File: config.mk
export PLATFORM = ihp-sg13g2
export DESIGN_NAME = clk_divn_prog
export DESIGN_NICKNAME = d
export VERILOG_FILES = /design/src/rtl/clk_divn_prog.sv
export SDC_FILE = /design/constraint.sdc
export NUM_CORES = 1
export LEC_CHECK = 0
export ABC_AREA = 0
export BUFFER_PORTS_ARGS = -buffer_cell sg13g2_buf_4
export CELL_PAD_IN_SITES_DETAIL_PLACEMENT = 0
export CELL_PAD_IN_SITES_GLOBAL_PLACEMENT = 1
export CORE_MARGIN = 24
export CORE_UTILIZATION = 42
export DETAILED_ROUTE_END_ITERATION = 10
export HOLD_SLACK_MARGIN = 0.12
export PLACE_DENSITY = 0.79
export SLEW_MARGIN = 10
export SYNTH_ARGS = -nofsm -noshare
export SYNTH_HDL_FRONTEND = slang
export SYNTH_SLANG_ARGS = --single-unit
File: constraint.sdc
create_clock -name clk -period 1.44 [get_ports clk]
set_input_delay 0.288 -clock clk [delete_from_list [all_inputs] [get_ports clk]]
set_output_delay 0.288 -clock clk [all_outputs]
set_load 0.02 [all_outputs]
File: src/rtl/clk_divn_prog.sv
// clk_divn_prog: runtime-programmable 50%-duty integer clock divider with period tick.
// Define CLK_DIVN_GATE_EN to add the boundary-sampled output enable port en.
module clk_divn_prog #(
  parameter int WIDTH     = 8,
  parameter int DEFAULT_N = 5
) (
  input  logic             clk,
  input  logic             reset_n,
`ifdef CLK_DIVN_GATE_EN
  input  logic             en,
`endif
  input  logic [WIDTH-1:0] div_in,
  input  logic             div_load,
  output logic             clk_out,
  output logic             tick,
  output logic [WIDTH-1:0] div_cur,
  output logic             pend,
  output logic             div_err
);
  localparam logic [WIDTH-1:0] DEF = WIDTH'(DEFAULT_N);
  if (DEFAULT_N < 2 || DEFAULT_N > (1 << WIDTH) - 1) begin : g_bad_default
    $error("clk_divn_prog: DEFAULT_N out of range 2..2^WIDTH-1");
  end
  logic [WIDTH-1:0] r_cnt, r_div_cur, r_div_pend, w_cnt_nx, w_div_nx;
  logic             r_pend, r_hi_p, r_hi_n, r_tick, r_err, r_odd, r_en;
  logic             w_bnd, w_en_nx, w_ld_ok, w_en_in;
`ifdef CLK_DIVN_GATE_EN
  assign w_en_in = en;
`else
  assign w_en_in = 1'b1;
`endif
  always_comb begin
    w_bnd    = r_cnt == r_div_cur - 1'b1;
    w_cnt_nx = w_bnd ? '0 : r_cnt + 1'b1;
    w_div_nx = (w_bnd && r_pend) ? r_div_pend : r_div_cur;
    w_en_nx  = w_bnd ? w_en_in : r_en;
    w_ld_ok  = div_load && div_in >= WIDTH'(2);
  end
  // A load in the boundary cycle re-arms pend, so it waits for the following boundary.
  always_ff @(posedge clk or negedge reset_n) begin
    if (!reset_n) begin
      r_cnt      <= DEF - 1'b1;
      r_div_cur  <= DEF;
      r_div_pend <= '0;
      r_pend     <= 1'b0;
      r_odd      <= DEF[0];
      r_en       <= 1'b1;
      r_hi_p     <= 1'b0;
      r_tick     <= 1'b0;
      r_err      <= 1'b0;
    end else begin
      r_cnt      <= w_cnt_nx;
      r_div_cur  <= w_div_nx;
      r_odd      <= w_div_nx[0];
      r_en       <= w_en_nx;
      r_hi_p     <= w_en_nx && (w_cnt_nx < (w_div_nx >> 1));
      r_tick     <= w_en_nx && (w_cnt_nx == '0);
      r_err      <= div_load && div_in < WIDTH'(2);
      r_div_pend <= w_ld_ok ? div_in : r_div_pend;
      r_pend     <= w_ld_ok || (r_pend && !w_bnd);
    end
  end
  // Half-cycle extension for odd divisors; always 0 at a boundary.
  always_ff @(negedge clk or negedge reset_n) begin
    if (!reset_n) r_hi_n <= 1'b0;
    else          r_hi_n <= r_hi_p;
  end
  assign clk_out = r_odd ? (r_hi_p | r_hi_n) : r_hi_p;
  assign tick    = r_tick;
  assign div_cur = r_div_cur;
  assign pend    = r_pend;
  assign div_err = r_err;
endmodule
**Word level (Yosys, flattened, before mapping)**

Cells that the tools add are included.

- Latch bits: 0
- Memory bits (writable): 0
- Word-level logic and storage cells: 30
- Memories kept: 0
- Bits in read-only memories: 0
- Register bits after elaboration: 31
- Output and inout bits: 12
- Bits of input ports: 11

- Eq/ne operators: 1
- $mul: 0
- Add/sub/neg operators: 2
- Reductions and logical operators: 9
- Bitwise logic cells: 1
- Magnitude comparators: 3
- Multiplexer cells: 4
- Shift operators: 0
- Divide/modulo/power cells: 0

Operators by type and width:

| kind | number |
|---|---|
| 8-bit 2-to-1 mux | 2 |
| 8-bit by 1-bit adder with 8-bit output, second input constant | 1 |
| 8-bit == test | 1 |
| 8-bit by 2-bit >= comparator with 1-bit output, second input constant | 1 |
| 8-bit logical NOT | 1 |
| 8-bit by 2-bit < comparator with 1-bit output, second input constant | 1 |
| 8-bit by 7-bit < comparator with 1-bit output | 1 |
| 8-bit by 1-bit subtractor with 8-bit output, second input constant | 1 |
| 1-bit logical AND | 6 |
| 1-bit 2-to-1 mux | 2 |
| 1-bit logical NOT | 1 |
| 1-bit logical OR | 1 |
| 1-bit OR | 1 |

**Logic depth before layout (Yosys ltp)**

Gate-level depths: netlist (run 1).

- Depth in word-level cells: 6
- Gate-level depth with buffers: 11
- Depth with buffers taken out: 8

==> metrics.yaml, run 1 <==
row_count: 22
core_sq_um: 7185
synthSimpleGateAreaFrac_pct: 22.92
slew-limit-headroom_pct: 83.83
ys_ff_latch: 30
syn_to_final_growth_pct: 26.25
path_clk_slew_ps: 40
place_hpwl_um: 5144
max_freq_mhz: 634.2
cp_data_arrival_time_ps: 1290
r2r_start: "div_cur[0]$_DFFE_PN1P_"
status: "complete, but fails checks"
synth_comb_area_leader: "simple AND/OR/NAND/NOR gates"
peakVddDrop_mv: 5.779
cts-htree-levels: 3
syn_inst: 188
taps: 0
r2r-end: "r_hi_p$_DFF_PN0_"
wl_um: 6519
holdWs_ps: 219.5
dp_slack_ps: -82.69
final_core_util_pct: 55.63
whs_path_depth: 2
drive_above_1_share_pct: 20.75
power.leakage_uw: 0.2219
grt_max_degree: 9
finalWeightedCongestion: 0.5030
die-area_sq_um: 18180
initial_core_util_pct: 44.07
skew_ps: 9.336
grt_overflow: 0
cp_max_fo: 1
metal3WireLength_um: 2634
synth.net_count: 199
drc: 0
final_common_cell: "buf_1"
io_buffers: 22
hp-start: "div_load"
cts-buffers-inserted: 9
first_global_vias: 1639
setup_viol: 10
netlist_top_cells_area: "dfrbpq_1, mux2_1, a21o_1"
r2r_cells: 10
muxShareOfSynthArea_pct: 8.023
grt_pass1_wl_um: 10550
clock_path_buffers: 2
final_cell_mix: "buf_1, buf_4, dfrbpq_1"
hold_violations: 0
routedWlPerCell_um: 24.60
fin_ws_ps: -136.8
worstSetupStartpointType: "flop"
yosysSeqAreaShare_pct: 46.42
cts_tree: "done"
vias: 1628
powerDensity_nw_per_um2: 948.0
drv_cap: 0
hold_end: "div_err$_DFF_PN0_"
clk-insertion-delay-late_ps: 220
period_needed_ps: 1577
critPathKind: "flop to output port"
ys_types: 30
r2r_slack_ps: -140
synth-xor-area-share_pct: 5.043
tightest_slew_ps: 405.5
cts_root_buffer: "buf_4"
synth_top_area_share_pct: 46.42
drt_first_iter_violations: 96
hold_path_class: "primary input to flop"
io_pins: 23
die_x_um: 134.8
finalCritPeriodShare_pct: 109.5
synth_area_sq_um: 3166
num_antenna_cells: 0
nets: 273
cp-end-kind: "output port"
wl_metal2_um: 3673
failed_checks: "setup timing"
required_ps: 1150
syn_avg_cell_area_sq_um: 16.84
grt.total_usage_pct: 5.260
cts_hold_buf: 0
antenna_found_initial: 0
dieHeight_um: 134.8
rsz0062_at_grt: "yes"
synth-compound-area-share_pct: 11.92
drv_fanout: 0
vias_per_cell: 6.143
yosysWarnings: 1
first_pass_iters: 4
clock-sinks: 30
antenna_left: 0
wl_metal4_um: 211
slew_violations: 0
synth_top_cell_by_area: "dfrbpq_1"
layer usage:
metal,global-route usage (%),part of all wire (%)
Metal3,7.211,40
Metal5,0,0
Metal4,0.02582,3.2
Metal2,14.69,56
timing repair:
item / in CTS / in global routing
setup buffers: 2 / 8
setup endpoints to repair: 5 / 13
gates resized for setup: 6 / 9
pin swaps: 10 / 7
power breakdown:
| part | internal (uW) | switching, uW | total [uW] |
|---|---|---|---|
| clock network | 258 | 208 | 466 |
| registers | 1490 | 180 | 1670 |
| logic | 823 | 830 | 1650 |
| total | 2570 | 1220 | 3790 |
registers in the layout, summed over array words and instances, names as in the netlist:
signal,count
pend,1
r_en,1
div_cur,8
r_hi_n,1
tick,1
r_cnt,8
div_err,1
r_hi_p,1
r_div_pend,8
cell type report:
type,instances,area (sq um)
fill,408,3188
multi-input combinational,138,1531
sequential,30,1479
timing repair buffer,71,758.4
clock buffer,12,152.4
inverter,11,59.88
clock inverter,3,16.33
worst max path at each step:
stage	end	start	slack, ps	cells past startpoint
global route	r_hi_p$_DFF_PN0_	div_cur[0]$_DFFE_PN1P_	-230	10
CTS	clk_out	r_hi_n$_DFF_NN0_	-150	2
floorplan	div_cur[4]$_DFF_PN0_	div_cur[1]$_DFF_PN0_	1	9
global placement	r_hi_p$_DFF_PN0_	div_cur[0]$_DFFE_PN1P_	-30	10
detailed placement	r_hi_p$_DFF_PN0_	div_cur[0]$_DFFE_PN1P_	-80	11
finish	clk_out	r_hi_n$_DFF_NN0_	-140	2
kinds of logic after synthesis:
logic type      after synthesis
simple gates                 78
buf+inv                      20
xor+xnor                     11
flops                        30
mux                          14
compound gates               35
cell usage after synthesis (all sizes together):
| library cell | number |
|---|---|
| dfrbpq | 30 |
| nand2 | 15 |
| nor2 | 15 |
| mux2 | 14 |
| inv | 12 |
| o21ai | 11 |
| a21o | 9 |
| a21oi | 8 |
| buf | 8 |
| nand2b | 8 |
| nand4 | 8 |
| nor2b | 6 |
| nor4 | 6 |
| xnor2 | 6 |
| and2 | 5 |
| nand3 | 5 |
| nor3 | 5 |
| xor2 | 5 |
| a221oi | 4 |
| a22oi | 3 |
| nand3b | 3 |
| or3 | 1 |
| or4 | 1 |
worst max-delay path: stages (launching register included):
cell      delay (ps)
dfrbpq_1         160
a21o_1           120
buf_8             80
per-stage QoR:
| stage | cells | setup TNS [ps] | cell area, sq um | total power, uW |
|---|---|---|---|---|
| after detailed placement | 241 | -83.11 | 3680 | 3171 |
| after CTS | 257 | -209.6 | 3876 | 3685 |
| after floorplan | 188 | 0 | 3172 | 2678 |
| after global placement | 241 | -25.64 | 3680 | 3118 |
| after global routing | 265 | -1650 | 3997 | 4037 |
| final | 265 | -656.6 | 3997 | 3789 |
Power figures use the tool's default switching activity.
==> run 2: changes to the inputs <==
--- a/config.mk
+++ b/config.mk
@@ -5,12 +5,12 @@
 export SDC_FILE = /design/constraint.sdc
 export NUM_CORES = 1
 export LEC_CHECK = 0
-export ABC_AREA = 0
+export ABC_AREA = 1
 export BUFFER_PORTS_ARGS = -buffer_cell sg13g2_buf_4
 export CELL_PAD_IN_SITES_DETAIL_PLACEMENT = 0
 export CELL_PAD_IN_SITES_GLOBAL_PLACEMENT = 1
 export CORE_MARGIN = 24
-export CORE_UTILIZATION = 42
+export CORE_UTILIZATION = 41
 export DETAILED_ROUTE_END_ITERATION = 10
 export HOLD_SLACK_MARGIN = 0.12
 export PLACE_DENSITY = 0.79
==> run 2 against run 1 <==
Against the previous run:
- the run still ends with setup timing unresolved
- register-to-register slack worse by 140 ps
- routed wire length fell by 15%
- highest routed layer unchanged
- synthesized area decreased by 8.7%
- largest power group is now combinational cells
- die area down 4.2%
- synthesized cell count decreased by 0.53%
- cell count increased by 11%
==> metrics.yaml, run 2 <==
status: "complete, but fails checks"
failed_checks: "setup timing"
nets: 299  # +9.5%
vias_per_cell: 5.003  # -19%
tightest_slew_ps: 224.2  # -181.3 ps
first_pass_iters: 7  # +3
io_buffers: 22  # unchanged
final_cell_mix: "buf_1, buf_4, nand2_1"
syn_inst: 187  # -0.53%
crit_path_end: "r_hi_p$_DFF_PN0_"
drive_above_1_share_pct: 29.01  # +8.3 points
setup_viol: 16  # +6
setup_tns_ps: -1229  # -572.8 ps
register_area_sq_um: 1473  # -0.37%
yosysWarnings: 1  # unchanged
ys_types: 27  # -10%
taps: 0  # unchanged
fillers: 377  # -7.6%
wl_um: 5570  # -15%
grt_max_degree: 9  # unchanged
ys.flop_type: "dfrbpq_1"
cp_max_fo: 5  # +4
muxShareOfSynthArea_pct: 3.764  # -4.3 points
yosysMostFrequentCell: "nand2_1"
hold_path_class: "primary input to flop"
finalWeightedCongestion: 0.4952  # -1.6%
period_needed_ps: 1715  # +138.1 ps
holdWs_ps: 224.6  # +5.174 ps
place_hpwl_um: 4410  # -14%
cts_root_buffer: "buf_4"
critPathKind: "flop to flop"
netlist_top_cells_area: "dfrbpq_1, nand2_1, inv_1"
final_common_cell: "buf_1"
r2r_start: "div_cur[1]$_DFF_PN0_"
synth_top_area_share_pct: 50.82  # +4.4 points
r2r_slack_ps: -270  # -140 ps
core_sq_um: 6630  # -7.7%
path_clk_slew_ps: 40  # about the same
r2r_cells: 17  # +7
drv_cap: 0  # unchanged
grt.total_usage_pct: 4.646  # -0.61 points
initial_core_util_pct: 43.62  # -0.44 points
clock-sinks: 30  # unchanged
multi_input_area_sq_um: 1305  # -15%
slew_violations: 0  # unchanged
cp-end-kind: "flop"
skew_ps: 13.03  # +3.697 ps
cts_tree: "done"
power.leakage_uw: 0.1864  # -16%
row_count: 21  # -4.5%
syn_to_final_growth_pct: 38.58
io_pins: 23  # unchanged
drv_fanout: 0  # unchanged
synth-compound-area-share_pct: 6.333  # -5.6 points
powerDensity_nw_per_um2: 953.9  # +0.62%
max_freq_mhz: 583.1  # -8.1%
antenna_found_initial: 0  # unchanged
drt_first_iter_violations: 54  # -44%
hold_violations: 0  # unchanged
timing.critical_path.from: "div_cur[1]$_DFF_PN0_"
die-area_sq_um: 17420  # -4.2%
worstSetupStartpointType: "flop"
rsz0062_at_grt: "yes"
grt_overflow: 0  # unchanged
synth.net_count: 198  # -0.50%
cts-htree-levels: 3  # unchanged
yosysSeqAreaShare_pct: 50.82  # +4.4 points
required_ps: 1540  # +390 ps
clk-insertion-delay-late_ps: 220  # about the same
first_global_vias: 1536  # -6.3%
dieHeight_um: 132.0  # -2.1%
grt_pass1_wl_um: 8870  # -16%
die_x_um: 132.0  # -2.1%
synth_comb_area_leader: "simple AND/OR/NAND/NOR gates"
peakVddDrop_mv: 5.914  # +2.3%
cts-buffers-inserted: 9  # unchanged
fin_ws_ps: -274.9  # -138.1 ps
syn_avg_cell_area_sq_um: 15.47  # -8.2%
synthSimpleGateAreaFrac_pct: 29.24  # +6.3 points
cp_data_arrival_time_ps: 1810  # +520 ps
ys_ff_latch: 30  # unchanged
netlist_top_cells_count: "nand2_1, dfrbpq_1, inv_1, nand3_1, nor2_1"
antenna_left: 0  # unchanged
slew-limit-headroom_pct: 91.06  # +7.2 points
synth-xor-area-share_pct: 3.513  # -1.5 points
r2r-end: "r_hi_p$_DFF_PN0_"
finalCritPeriodShare_pct: 119.1  # +9.6 points
drc: 0  # unchanged
synth_top_cell_by_area: "dfrbpq_1"
clock_path_buffers: 2  # unchanged
num_antenna_cells: 0  # unchanged
vias: 1466  # -10%
synth_area_sq_um: 2892  # -8.7%
routedWlPerCell_um: 19.01  # -23%
run 2: through the flow:
| stage | cells | util [%] | worst slack (ps) | total power, uW | instance area (sq um) |
|---|---|---|---|---|---|
| 6_report | 293 | 60.45 | -274.9 | 3823 | 4008 |
| 4_1_cts | 286 | 58.46 | -280.5 | 3758 | 3876 |
| 2_1_floorplan | 187 | - | -129.0 | 2508 | 2894 |
| 3_3_place_gp | 261 | 54.27 | -232.0 | 3151 | 3598 |
| 5_1_grt | 293 | 60.45 | -408.4 | 4088 | 4008 |
| 3_5_place_dp | 261 | 54.27 | -280.8 | 3180 | 3598 |
run 2: cell families after synthesis:
family | Yosys count
and+or+nand+nor | 97
DFF | 30
AOI/OAI and AO/OA | 17
buffers and inverters | 30
muxes | 6
xor gates and xnor gates | 7
run 2: layout make-up:
type                    instances  area share (%)
clock buffers                  14           4.165
clock inverters                 3          0.4074
inverters                      26           3.848
multi-input cells             127           32.55
flip-flops and latches         30           36.76
repair buffers                 93           22.27
run 2: timing repair:
action / in CTS / in global routing
endpoints found under the setup margin: 11 / 21
setup buffers: 9 / 7
resized for setup: 7 / 20
cloned: 0 / 0
pin swaps: 13 / 12
hold buffers: 0 / 0
run 2: critical path, stage by stage, from the launching register on:
cell	delay, ps
dfrbpq_2	200
inv_4	30
nand3_1	170
nor3_2	150
nand3_1	140
nand2_1	60
nor2b_1	40
nor2_2	90
nand3_1	120
buf_4	110
buf_1	80
a21oi_2	100
nor2_2	50
nor2_2	50
nand2_2	60
nand2_2	30
nand2_2	50
a21oi_2	60
run 2: routing by layer:
layer	GRT usage, %	wire length, um
Metal5	0	0
Metal4	0	183
Metal3	7.557	2483
Metal2	11.47	2903
run 2: where the power goes:
part	internal [uW]	switching (uW)
sequential	1490	109
clock	273	202
combinational	836	910
run 2: worst min-delay path by stage:
stage / start / endpoint / depth (start not counted)
final: div_load / div_err$_DFF_PN0_ / 2
after global routing: div_load / div_err$_DFF_PN0_ / 2
after CTS: div_load / div_err$_DFF_PN0_ / 2
after detailed placement: r_en$_DFF_PN1_ / r_en$_DFF_PN1_ / 1
after global placement: r_en$_DFF_PN1_ / r_en$_DFF_PN1_ / 1
after floorplan: r_div_pend[0]$_DFFE_PN0P_ / div_cur[0]$_DFFE_PN1P_ / 1
==> run 3: changes to the inputs <==
--- a/config.mk
+++ b/config.mk
@@ -7,13 +7,11 @@
 export LEC_CHECK = 0
 export ABC_AREA = 1
 export BUFFER_PORTS_ARGS = -buffer_cell sg13g2_buf_4
-export CELL_PAD_IN_SITES_DETAIL_PLACEMENT = 0
-export CELL_PAD_IN_SITES_GLOBAL_PLACEMENT = 1
 export CORE_MARGIN = 24
-export CORE_UTILIZATION = 41
+export CORE_UTILIZATION = 50
 export DETAILED_ROUTE_END_ITERATION = 10
 export HOLD_SLACK_MARGIN = 0.12
-export PLACE_DENSITY = 0.79
+export PLACE_DENSITY = 0.77
 export SLEW_MARGIN = 10
 export SYNTH_ARGS = -nofsm -noshare
 export SYNTH_HDL_FRONTEND = slang
==> run 3 against run 2 <==
Against the previous run:
- the run still ends with setup timing unresolved
- utilization is 14 points higher
- total power up 5.3%
- die area down 12%
- sequential share of layout area down 0.55 points
- clock-buffer cell count down 5
- flip-flop and latch count is the same
- register-to-register slack worse by 30 ps
- routed wire length increased by 22%
- final area increased by 1.4%
- worst hold slack improved by 3.3 ps
- sequential power about the same
- clock power decreased by 6.7%
==> metrics.yaml, run 3 (synthesized netlist as in run 2, its figures left out) <==
path_clk_slew_ps: 40  # about the same
max_freq_mhz: 573.2  # -1.7%
slew-limit-headroom_pct: 89.87  # -1.2 points
critPathKind: "flop to flop"
rsz0062_at_grt: "yes"
finalWeightedCongestion: 0.5009  # +1.2%
taps: 0  # unchanged
cp_data_arrival_time_ps: 1850  # +40 ps
cts-htree-levels: 3  # unchanged
routedWlPerCell_um: 23.65  # +24%
fillers: 228  # -40%
dp_cells: 262  # +0.38%
die_x_um: 124.1  # -6.0%
antenna_left: 0  # unchanged
cts_hold_buf: 0  # unchanged
register_area_sq_um: 1471  # -0.12%
power.leakage_uw: 0.1208  # -35%
cp-end-kind: "flop"
finalCritPeriodShare_pct: 121.1  # +2.1 points
antenna_found_initial: 0  # unchanged
clk-insertion-delay-late_ps: 220  # about the same
vias: 1634  # +11%
worstSetupStartpointType: "flop"
io_buffers: 22  # unchanged
grt_max_degree: 9  # unchanged
place_hpwl_um: 4586  # +4.0%
r2r_slack_ps: -300  # -30 ps
top_layer_used: "Metal4"
final_cell_mix: "buf_1, buf_4, dfrbpq_1"
core_sq_um: 5447  # -18%
powerDensity_nw_per_um2: 990.9  # +3.9%
skew_ps: 6.465  # -6.568 ps
clock-sinks: 30  # unchanged
wl_um: 6811  # +22%
first_pass_iters: 4  # -3
cts_root_buffer: "buf_4"
peakVddDrop_mv: 6.864  # +16%
grt_pass1_wl_um: 9712  # +9.5%
metal3WireLength_um: 2657  # +7.0%
status: "complete, but fails checks"
final_common_cell: "buf_1"
drc: 0  # unchanged
drv_fanout: 0  # unchanged
r2r_cells: 16  # -1
multi_input_area_sq_um: 1326  # +1.7%
io_pins: 23  # unchanged
r2r-end: "r_hi_p$_DFF_PN0_"
cts_tree: "done"
grt.total_usage_pct: 5.593  # +0.95 points
drv_cap: 0  # unchanged
r2r_start: "div_cur[1]$_DFF_PN0_"
wl_metal2_um: 3596  # +24%
fin_ws_ps: -304.5  # -29.68 ps
slew_violations: 0  # unchanged
nets: 299  # unchanged
die-area_sq_um: 15390  # -12%
dp_slack_ps: -268.4  # +12.38 ps
timing.critical_path.from: "div_cur[1]$_DFF_PN0_"
num_antenna_cells: 0  # unchanged
drive_above_1_share_pct: 31.60  # +2.6 points
hold_path_class: "primary input to flop"
cp_max_fo: 5  # unchanged
period_needed_ps: 1745  # +29.68 ps
wl_metal4_um: 557  # +200%
dieHeight_um: 124.1  # -6.0%
vias_per_cell: 5.674  # +13%
failed_checks: "setup timing"
first_global_vias: 1561  # +1.6%
final_cells: 288  # -1.7%
crit_path_end: "r_hi_p$_DFF_PN0_"
required_ps: 1540  # about the same
grt_overflow: 0  # unchanged
tightest_slew_ps: 254.0  # +29.80 ps
setup_viol: 15  # -1
syn_to_final_growth_pct: 40.53
power.total_uw: 4027  # +5.3%
row_count: 19  # -9.5%
clock_path_buffers: 2  # unchanged
hold_violations: 0  # unchanged
initial_core_util_pct: 53.10  # +9.5 points
cts-buffers-inserted: 9  # unchanged
drt_first_iter_violations: 93  # +72%
==> run 3: cell count changes in the layout (fill, tap and decap cells not counted), moves of 3 or more <==
cell and change:
buf_8 +5, nand2_1 -5, nor2_1 -3, nor2_2 +3
buf_2 -4, buf_1 -5, nand2_2 +5
==> run 3: repair_timing <==
| action | CTS | global route |
|---|---|---|
| setup endpoints to repair | 11 | 21 |
| setup buffers | 9 | 10 |
| resized for setup | 15 | 21 |
| cloned | 0 | 0 |
| pin swaps | 14 | 13 |
==> run 3: power by group <==
group / internal, uW / switching, uW / total [uW]
combinational: 922 / 1040 / 1960
clock: 234 / 209 / 443
sequential: 1490 / 128 / 1620
==> run 3: worst min-delay path by stage <==
stage,startpoint,slack [ps],cells past startpoint,endpoint
2_1_floorplan,r_div_pend[0]$_DFFE_PN0P_,260,1,div_cur[0]$_DFFE_PN1P_
3_3_place_gp,r_en$_DFF_PN1_,270,1,r_en$_DFF_PN1_
3_5_place_dp,r_en$_DFF_PN1_,270,1,r_en$_DFF_PN1_
4_1_cts,div_load,220,2,div_err$_DFF_PN0_
5_1_grt,div_load,210,2,div_err$_DFF_PN0_
6_report,div_load,230,2,div_err$_DFF_PN0_
==> run 3: layer usage <==
layer | up-vias | global-route usage [%]
Metal5 | - | 0
Metal3 | 81 | 8.074
Metal2 | 728 | 14.96
Metal1 | 825 | -
Metal4 | 0 | 0.1788
==> run 3: final cells by class <==
cell class	count	share of cell area (%)
inverters	26	3.929
clock inverters	3	0.4018
flip-flops and latches	30	36.21
clock buffers	9	3.214
multi-input cells	127	32.63
repair buffers	93	23.62
==> run 3: stage by stage <==
step                instance area (sq um)  hold WS, ps  utilization, %  setup TNS (ps)
floorplan                            2894        257.3               -          -129.0
global placement                     3603        271.4           66.16          -423.2
detailed placement                   3603        271.8           66.16          -799.7
CTS                                  3865        224.8           70.95           -1145
global route                         4064        207.5           74.62           -3809
finish                               4064        228.0           74.62           -1738
==> run 3: critical path: stages, from the launching register on <==
cell	delay, ps
dfrbpq_2	210
inv_4	30
nand3_1	170
nor3_2	140
nand2_2	80
nand3_1	60
nand2_1	70
nor2_2	110
buf_8	100
nand2_2	90
buf_2	130
buf_8	80
nand2_2	50
inv_1	60
a22oi_1	110
nand2_2	70
a21oi_2	50
